[src/rtl/csr_regfile.sv]
// Machine-mode CSR storage: combinational reads, commit-time writes, counters and trap/mret updates.
// Interrupt state and the exported mtvec/mepc come straight from registers.
module csr_regfile #(
  parameter int              XLEN     = 64,
  parameter int              HART_ID  = 0,
  parameter logic [XLEN-1:0] MISA_VAL = XLEN'(64'h8000_0000_0000_1101)
) (
  input  logic            clk,
  input  logic            rstn,
  input  logic            csr_rvalid_i,
  input  logic [11:0]     csr_raddr_i,
  output logic [XLEN-1:0] csr_rdata_o,
  output logic            csr_rillegal_o,
  input  logic            csr_wvalid_i,
  input  logic [11:0]     csr_waddr_i,
  input  logic [XLEN-1:0] csr_wdata_i,
  input  logic [1:0]      retire_cnt_i,
  input  logic            trap_valid_i,
  input  logic [XLEN-1:0] trap_pc_i,
  input  logic [XLEN-1:0] trap_cause_i,
  input  logic [XLEN-1:0] trap_tval_i,
  input  logic            mret_i,
  input  logic            msip_i,
  input  logic            mtip_i,
  input  logic            meip_i,
  output logic [XLEN-1:0] mtvec_o,
  output logic [XLEN-1:0] mepc_o,
  output logic            irq_pending_o
);

  localparam logic [11:0] A_MSTATUS   = 12'h300;
  localparam logic [11:0] A_MISA      = 12'h301;
  localparam logic [11:0] A_MIE       = 12'h304;
  localparam logic [11:0] A_MTVEC     = 12'h305;
  localparam logic [11:0] A_MSCRATCH  = 12'h340;
  localparam logic [11:0] A_MEPC      = 12'h341;
  localparam logic [11:0] A_MCAUSE    = 12'h342;
  localparam logic [11:0] A_MTVAL     = 12'h343;
  localparam logic [11:0] A_MIP       = 12'h344;
  localparam logic [11:0] A_MCYCLE    = 12'hB00;
  localparam logic [11:0] A_MINSTRET  = 12'hB02;
  localparam logic [11:0] A_CYCLE     = 12'hC00;
  localparam logic [11:0] A_INSTRET   = 12'hC02;
  localparam logic [11:0] A_MVENDORID = 12'hF11;
  localparam logic [11:0] A_MARCHID   = 12'hF12;
  localparam logic [11:0] A_MIMPID    = 12'hF13;
  localparam logic [11:0] A_MHARTID   = 12'hF14;

  logic            status_mie, status_mpie;
  logic [2:0]      mie_q, mip_q;
  logic [XLEN-1:0] mtvec_q, mscratch_q, mepc_q, mcause_q, mtval_q, mcycle_q, minstret_q;
  logic [XLEN-1:0] mstatus_rd, mie_rd, mip_rd;

  // Interrupt enable/pending bits are kept packed as {MEI, MTI, MSI} and expanded on read.
  assign mstatus_rd = XLEN'({2'b11, 3'b000, status_mpie, 3'b000, status_mie, 3'b000});
  assign mie_rd     = XLEN'({mie_q[2], 3'b000, mie_q[1], 3'b000, mie_q[0], 3'b000});
  assign mip_rd     = XLEN'({mip_q[2], 3'b000, mip_q[1], 3'b000, mip_q[0], 3'b000});

  assign mtvec_o       = mtvec_q;
  assign mepc_o        = mepc_q;
  assign irq_pending_o = (|(mip_q & mie_q)) && status_mie;

  logic hit;
  always_comb begin
    csr_rdata_o = '0;
    hit         = 1'b1;
    case (csr_raddr_i)
      A_MSTATUS:                         csr_rdata_o = mstatus_rd;
      A_MISA:                            csr_rdata_o = MISA_VAL;
      A_MIE:                             csr_rdata_o = mie_rd;
      A_MTVEC:                           csr_rdata_o = mtvec_q;
      A_MSCRATCH:                        csr_rdata_o = mscratch_q;
      A_MEPC:                            csr_rdata_o = mepc_q;
      A_MCAUSE:                          csr_rdata_o = mcause_q;
      A_MTVAL:                           csr_rdata_o = mtval_q;
      A_MIP:                             csr_rdata_o = mip_rd;
      A_MCYCLE, A_CYCLE:                 csr_rdata_o = mcycle_q;
      A_MINSTRET, A_INSTRET:             csr_rdata_o = minstret_q;
      A_MVENDORID, A_MARCHID, A_MIMPID:  csr_rdata_o = '0;
      A_MHARTID:                         csr_rdata_o = XLEN'(HART_ID);
      default:                           hit = 1'b0;
    endcase
  end

  assign csr_rillegal_o = csr_rvalid_i && !hit;

  // The 11 encoding in waddr[11:10] marks read-only space, so those writes never decode.
  logic wr_en;
  assign wr_en = csr_wvalid_i && (csr_waddr_i[11:10] != 2'b11);

  always_ff @(posedge clk) begin
    if (!rstn) begin
      status_mie  <= 1'b0;
      status_mpie <= 1'b0;
      mie_q       <= '0;
      mip_q       <= '0;
      mtvec_q     <= '0;
      mscratch_q  <= '0;
      mepc_q      <= '0;
      mcause_q    <= '0;
      mtval_q     <= '0;
      mcycle_q    <= '0;
      minstret_q  <= '0;
    end else begin
      mip_q <= {meip_i, mtip_i, msip_i};

      if (wr_en && csr_waddr_i == A_MCYCLE) mcycle_q <= csr_wdata_i;
      else                                  mcycle_q <= mcycle_q + XLEN'(1);

      if (wr_en && csr_waddr_i == A_MINSTRET) minstret_q <= csr_wdata_i;
      else                                    minstret_q <= minstret_q + XLEN'(retire_cnt_i);

      if (wr_en && csr_waddr_i == A_MIE)
        mie_q <= {csr_wdata_i[11], csr_wdata_i[7], csr_wdata_i[3]};
      if (wr_en && csr_waddr_i == A_MTVEC)
        mtvec_q <= {csr_wdata_i[XLEN-1:2], csr_wdata_i[1] ? 2'b00 : csr_wdata_i[1:0]};
      if (wr_en && csr_waddr_i == A_MSCRATCH)
        mscratch_q <= csr_wdata_i;

      // Trap beats mret beats CSR writes, but only on the registers the winner touches.
      if (trap_valid_i) begin
        mepc_q      <= {trap_pc_i[XLEN-1:1], 1'b0};
        mcause_q    <= trap_cause_i;
        mtval_q     <= trap_tval_i;
        status_mpie <= status_mie;
        status_mie  <= 1'b0;
      end else begin
        if (mret_i) begin
          status_mie  <= status_mpie;
          status_mpie <= 1'b1;
        end else if (wr_en && csr_waddr_i == A_MSTATUS) begin
          status_mie  <= csr_wdata_i[3];
          status_mpie <= csr_wdata_i[7];
        end
        if (wr_en && csr_waddr_i == A_MEPC)   mepc_q   <= {csr_wdata_i[XLEN-1:1], 1'b0};
        if (wr_en && csr_waddr_i == A_MCAUSE) mcause_q <= csr_wdata_i;
        if (wr_en && csr_waddr_i == A_MTVAL)  mtval_q  <= csr_wdata_i;
      end
    end
  end

endmodule

[config.mk]
export PLATFORM = asap7
export DESIGN_NAME = csr_regfile
export DESIGN_NICKNAME = d
export VERILOG_FILES = /design/src/rtl/csr_regfile.sv
export SDC_FILE = /design/constraint.sdc
export NUM_CORES = 1
export LEC_CHECK = 0
export BUFFER_PORTS_ARGS = -buffer_cell BUFx4_ASAP7_75t_R
export CAP_MARGIN = 40
export CELL_PAD_IN_SITES_DETAIL_PLACEMENT = 1
export CELL_PAD_IN_SITES_GLOBAL_PLACEMENT = 1
export CORE_MARGIN = 1.5
export CORE_UTILIZATION = 45
export CORNER = BC
export CTS_BUF_LIST = BUFx4_ASAP7_75t_R BUFx8_ASAP7_75t_R BUFx16f_ASAP7_75t_R
export CTS_CLUSTER_DIAMETER = 30
export DETAILED_ROUTE_END_ITERATION = 16
export PLACE_DENSITY = 0.82
export SLEW_MARGIN = 20
export SYNTH_ARGS = -nofsm -noshare
export SYNTH_HDL_FRONTEND = slang
export SYNTH_SLANG_ARGS = --single-unit
[constraint.sdc]
# times in ps, capacitances in fF
create_clock -name clk -period 400 [get_ports clk]
set_input_delay 40 -clock clk [delete_from_list [all_inputs] [get_ports clk]]
set_output_delay 40 -clock clk [all_outputs]
set_load 5 [all_outputs]
### Yosys cells after proc, flatten, opt, wreduce, memory -nomap -nowiden

Cells that the tools add are included.

* bits in registers: 455
* bits in latches: 0
* bits in writable memories: 0
* bits in read-only memories: 0
* input bits: 291
* output and inout port bits: 194
* logic and storage cells: 81
* memories: 0

* add/subtract/negate cells: 2
* $mul: 0
* div/mod/pow operators: 0
* order comparisons: 0
* eq/ne operators: 27
* shift operators: 0
* muxes and demuxes: 16
* bitwise gates (word level): 2
* reduce and logical (&&, ||, !) cells: 23

Operators by type and width (number)
* one-hot mux 64 bit (11 select lines): 1
* two-way mux 64 bit: 8
* == test 12 x 10 -> 1 bit, second input constant: 16
* == test 12 bit, second input constant: 10
* adder 64 x 1 -> 64 bit, second input constant: 1
* adder 64 x 2 -> 64 bit: 1
* OR reduction 17 bit: 1
* logical AND 1 bit: 12
* nonzero test 2 bit: 4
* two-way mux 1 bit: 7
* OR reduction 2 bit: 3
* AND 3 bit: 1
* nonzero test 3 bit: 1
* OR reduction 3 bit: 1
* inequality test 2 bit, second input constant: 1
* logical NOT 1 bit: 1
* NOT 1 bit: 1

### Logic depth before layout (Yosys ltp)

* depth in word-level cells: 6
* gate-level depth with buffers: 11
* gate-level depth less buffers: 9

### Least setup slack after synthesis

No wires, ideal clock.

* kind: reg2reg
* start point: register minstret_q[0]
* end point: register minstret_q[62]
* setup time: 9.2 ps
* arrival: 304.0 ps
* data required time: 390.8 ps
* path slack: 86.8 ps
* stages on the path, launching flop included: 12
* buffers on the path: 2
* period minus slack after synthesis: 313.2 ps
* path through: DFFHQNx1 INVx1 AND2x2 FAx1 OR5x1 BUFx3 OR4x1 OR4x1 BUFx6f OR5x1 OR2x2 AO32x1

* cells in the longest elaborated chain, start to end: 2

Ends and longest elaborated chain
* from (decl): RTL line 51 `logic [XLEN-1:0] mtvec_q, mscratch_q, mepc_q, mcause_q, mtval_q, mcycle_q, minstret_q;`
* from (signal assigned): RTL line 110 `if (wr_en && csr_waddr_i == A_MINSTRET) minstret_q <= csr_wdata_i;`
* from (signal assigned): RTL line 111 `else minstret_q <= minstret_q + XLEN'(retire_cnt_i);`
* adder 64 x 2 -> 64 bit: RTL line 111
* two-way mux 64 bit: RTL line 110

Every way passes these cells.
A chain may end at the register's enable or synchronous reset.

### Worst setup path in the final report

* start point: input csr_raddr_i[7]
* end point: output csr_rdata_o[28]

* cells in the longest elaborated chain, start to end: 3
* elaborated cells between the ends (all ways): 16
* those cells by class: eq/ne (13); mux (1); reduce/logical (2)

Ends and longest elaborated chain
* from (decl): RTL line 11 `input logic [11:0] csr_raddr_i,`
* == test 12 bit: RTL line 67 `case (csr_raddr_i)`
* OR reduction 2 bit (on tied branches)
* one-hot mux 64 bit (11 select lines) *: RTL line 67
* to (decl): RTL line 12 `output logic [XLEN-1:0] csr_rdata_o,`

Every way passes the cells marked *; elsewhere a longest branch is shown, timed or not.

==> impl_metrics.json <==
{
  "outcome": "finished clean",
  "die_area_um2": 986,
  "routed-via-count": 34000,
  "synth-main-ff-cell": "DFFHQNx1_ASAP7_75t_R",
  "fillcell_total": 5705,
  "cts.root.buffer_cell": "BUFx8_ASAP7_75t_R",
  "number_of_buffers_added_on_ports": 481,
  "fin_nets": 4006,
  "via_count_of_the_first_global_routing_pass": 31900,
  "postLayoutSetupSlackWorst_ps": 30.1,
  "max-vdd-ir-drop_v": 0.00626,
  "max_slew.worst_pin.slew_ps": 246,
  "slew_headroom": 0.230,
  "multiInputGateArea_um2": 202,
  "p_leak_nw": 311,
  "pre_cts_ws_ps": 40.0,
  "synth.avg_cell_area_um2": 0.125,
  "cts_tree": "done",
  "cts_inserted_buffers": 25,
  "clkSlewWorstSetupHoldPaths_ps": 21,
  "gp_congestion": 0.572,
  "timing.fmax_ghz": 2.70,
  "min-delay-start": "trap_tval_i[53]",
  "rows": 104,
  "grt_setup_unrepaired": "no",
  "overflow": 0,
  "worst_case_register_to_register_setup_slack_ps": 40,
  "post_synth_num_cell_types": 35,
  "drt_iter0_drc": 915,
  "core_area_um2": 796,
  "grt_util_all_layers": 0.147,
  "detailed_routing_iterations_pass_1": 4,
  "reg2reg_depth": 9,
  "place.detailed.hpwl_mm": 8.34,
  "critical_path_buf_inv_count": 3,
  "hold-path-cell-count": 4,
  "starting_density": 0.456,
  "numClockSinks": 454,
  "critical_path_required_ps": 360,
  "worst_hold_path_type": "in -> reg",
  "final.period_utilization": 0.925,
  "io-pin-count": 485,
  "syn-cell-area_um2": 363,
  "drcViolationCount": 0,
  "worst_skew_pair.late_latency_ps": 78,
  "die-width_um": 31.4,
  "netlist_instances": 2910,
  "drive_gt1_frac": 0.454,
  "synth.yosys.seq_area_share": 0.365,
  "area_delta_synth_final_pct": 25.3,
  "die-height_um": 31.4,
  "ys_async_sr_fraction": 0,
  "final_max_slew_viol_count": 0,
  "final-setup-viol-count": 0,
  "antenna_cells": 0,
  "worstPathMaxFanout": 25,
  "ys_seq_elements": 454,
  "hold_viol": 0,
  "postRouteWirelength_mm": 12.6,
  "critical_path.slowest_cell": "OR3x2_ASAP7_75t_R",
  "critPathLaunchType": "input port",
  "critical_path.startpoint": "csr_raddr_i[7]",
  "arrival_ps": 330,
  "wire_length_of_the_first_global_routing_pass_mm": 18.8,
  "route.detailed.wl_per_inst_um": 3.16,
  "max_cap_violations": 0,
  "worstHoldEndpoint": "mtval_q[53]",
  "worst_setup_path_end_kind": "primary output",
  "minimum_clock_period_ps": 370,
  "maximum_number_of_pins_on_one_net_before_global_route_repair": 122,
  "route.antenna.remaining_nets": 0,
  "regToRegEndpoint": "minstret_q[62]",
  "route.detailed.vias_per_inst": 8.51,
  "worst_r2r_startpoint": "minstret_q[0]",
  "fin_tns_setup_ps": 0,
  "setup.worst_path.class": "in -> out",
  "regArea_um2": 132,
  "cell_chain_critical_path": "BUFx4 -> OR4x1 -> OR5x1 -> OR3x2 -> BUFx6f -> OAI22x1 -> OR3x1 -> BUFx4",
  "max_stage_delay_ps": 49,
  "count_of_warnings_emitted_by_yosys": 1,
  "cts_buffer_depth": 3,
  "most_numerous_cell_on_the_critical_path": "BUFx4_ASAP7_75t_R",
  "cts.htree.levels": 1,
  "clock-skew-final_ps": 11.6,
  "post_cts_resize_count": 0,
  "power-per-cell-area_nw_per_um2": 8030,
  "worst_path_dominant_cell_family": "simple AND/OR/NAND/NOR gates"
}
state kept, by name (all words and copies together) (netlist names):
signal / cells
mcycle_q: 64
mscratch_q: 64
mepc_o: 63
status_mie: 1
mip_q: 3
status_mpie: 1
minstret_q: 64
mie_q: 3
mtval_q: 64
mtvec_o: 63
mcause_q: 64
per-stage QoR:
step	instance area [um^2]	util	total power, mW	hold WS (ps)	instances
after global placement	409	0.514	2.29	43.8	3471
after CTS	454	0.570	3.63	0.0365	3988
after detailed placement	410	0.515	2.30	43.6	3472
after floorplan	363	-	2.12	41.6	2911
after global routing	455	0.571	3.71	0.203	3993
final	455	0.571	3.65	1.54	3993
tightest hold or removal path: cells and delay by family:
kind            cells  cell delay, ps
simple gates        1              11
buf+inv             2              28
compound gates      1              12
cells in the mapped netlist, types with 2 or more instances:
cell / number / share of area
AND2x2_ASAP7_75t_R: 101 / 0.024
BUFx2_ASAP7_75t_R: 255 / 0.051
OR4x1_ASAP7_75t_R: 73 / 0.021
OAI21x1_ASAP7_75t_R: 37 / 0.012
OA22x2_ASAP7_75t_R: 9 / 0.0036
NAND2x1_ASAP7_75t_R: 290 / 0.070
OR5x1_ASAP7_75t_R: 39 / 0.013
OR3x1_ASAP7_75t_R: 189 / 0.046
AOI211x1_ASAP7_75t_R: 3 / 0.0014
DFFHQNx1_ASAP7_75t_R: 454 / 0.36
AOI21x1_ASAP7_75t_R: 7 / 0.0023
OA21x2_ASAP7_75t_R: 204 / 0.057
NOR2x1_ASAP7_75t_R: 52 / 0.013
XOR2x2_ASAP7_75t_R: 16 / 0.0071
OAI22x1_ASAP7_75t_R: 114 / 0.046
OR2x2_ASAP7_75t_R: 47 / 0.011
AO211x2_ASAP7_75t_R: 2 / 0.0013
AO32x1_ASAP7_75t_R: 43 / 0.014
BUFx3_ASAP7_75t_R: 2 / 0.00048
AND3x1_ASAP7_75t_R: 234 / 0.056
OA211x2_ASAP7_75t_R: 150 / 0.048
AO21x1_ASAP7_75t_R: 275 / 0.066
OA222x2_ASAP7_75t_R: 69 / 0.033
AO22x1_ASAP7_75t_R: 4 / 0.0014
NOR3x1_ASAP7_75t_R: 7 / 0.0031
INVx1_ASAP7_75t_R: 215 / 0.026
AO221x1_ASAP7_75t_R: 4 / 0.0016
XNOR2x2_ASAP7_75t_R: 5 / 0.0022
AND4x1_ASAP7_75t_R: 4 / 0.0011
layout by cell type (no fill, tap or decap), types with 7 or more instances in the layout:
cell type,synthesis,routed
BUFx6f_ASAP7_75t_R,1,26
BUFx16f_ASAP7_75t_R,0,26
BUFx4_ASAP7_75t_R,0,481
OR3x1_ASAP7_75t_R,189,185
OR5x1_ASAP7_75t_R,39,34
OA222x2_ASAP7_75t_R,69,69
BUFx3_ASAP7_75t_R,2,50
BUFx2_ASAP7_75t_R,255,475
AND3x1_ASAP7_75t_R,234,234
AOI21x1_ASAP7_75t_R,7,7
BUFx8_ASAP7_75t_R,0,7
INVx1_ASAP7_75t_R,215,215
NOR2x1_ASAP7_75t_R,52,50
OA211x2_ASAP7_75t_R,150,150
OA21x2_ASAP7_75t_R,204,204
OA22x2_ASAP7_75t_R,9,9
INVx2_ASAP7_75t_R,0,11
OAI22x1_ASAP7_75t_R,114,114
OR4x1_ASAP7_75t_R,73,72
DFFHQNx1_ASAP7_75t_R,454,454
NAND2x1_ASAP7_75t_R,290,290
AO21x1_ASAP7_75t_R,275,275
OR2x2_ASAP7_75t_R,47,46
AO32x1_ASAP7_75t_R,43,43
XOR2x2_ASAP7_75t_R,16,16
OAI21x1_ASAP7_75t_R,37,37
NOR3x1_ASAP7_75t_R,7,7
AND2x2_ASAP7_75t_R,101,100
timing repair:
item                      4_1_cts  5_1_grt
setup buffers                   0        0
hold endpoints to repair      394        5
hold buffers                  471        4
worst max-delay path by stage:
stage	to	depth (start not counted)
6_report	csr_rdata_o[28]	8
5_1_grt	csr_rdata_o[28]	8
4_1_cts	minstret_q[62]	9
3_5_place_dp	minstret_q[63]	9
3_3_place_gp	minstret_q[62]	9
2_1_floorplan	minstret_q[62]	11
cells by family (layout without fill, tap and decap cells):
family                     count (synthesis)  after routing  synth area share
xor gates and xnor gates                  21             21           0.00928
adders and majority gates                  1              1          0.000563
AOI/OAI and AO/OA                        924            924             0.290
and+or+nand+nor                         1036           1036             0.257
other                                      1              2          0.000121
DFF                                      454            454             0.365
buffers and inverters                    473           1294            0.0780
power by group:
part | total (mW) | switching [mW] | leakage (nW) | internal (mW)
sequential | 1.80 | 0.0438 | 74.3 | 1.76
clock | 1.28 | 0.645 | 9.48 | 0.640
combinational | 0.560 | 0.237 | 227 | 0.323
total | 3.65 | 0.925 | 311 | 2.72
final cells by class:
type	count	area share
clock buffer	31	0.0195
clock inverter	14	0.00273
inverter	215	0.0207
multi-input combinational	1982	0.445
sequential	454	0.291
tap	261	0.0167
tie	2	0.000192
timing repair buffer	1034	0.204
routing by layer:
layer | global-route usage | wire length (um) | part of all wire
M4 | 0.0374 | 1380 | 0.11
M2 | 0.319 | 4370 | 0.35
M7 | 0 | 0 | 0
M3 | 0.325 | 6500 | 0.51
M5 | 0.0276 | 387 | 0.031
M6 | 0 | 0 | 0
(Power assumes the default switching activity.)
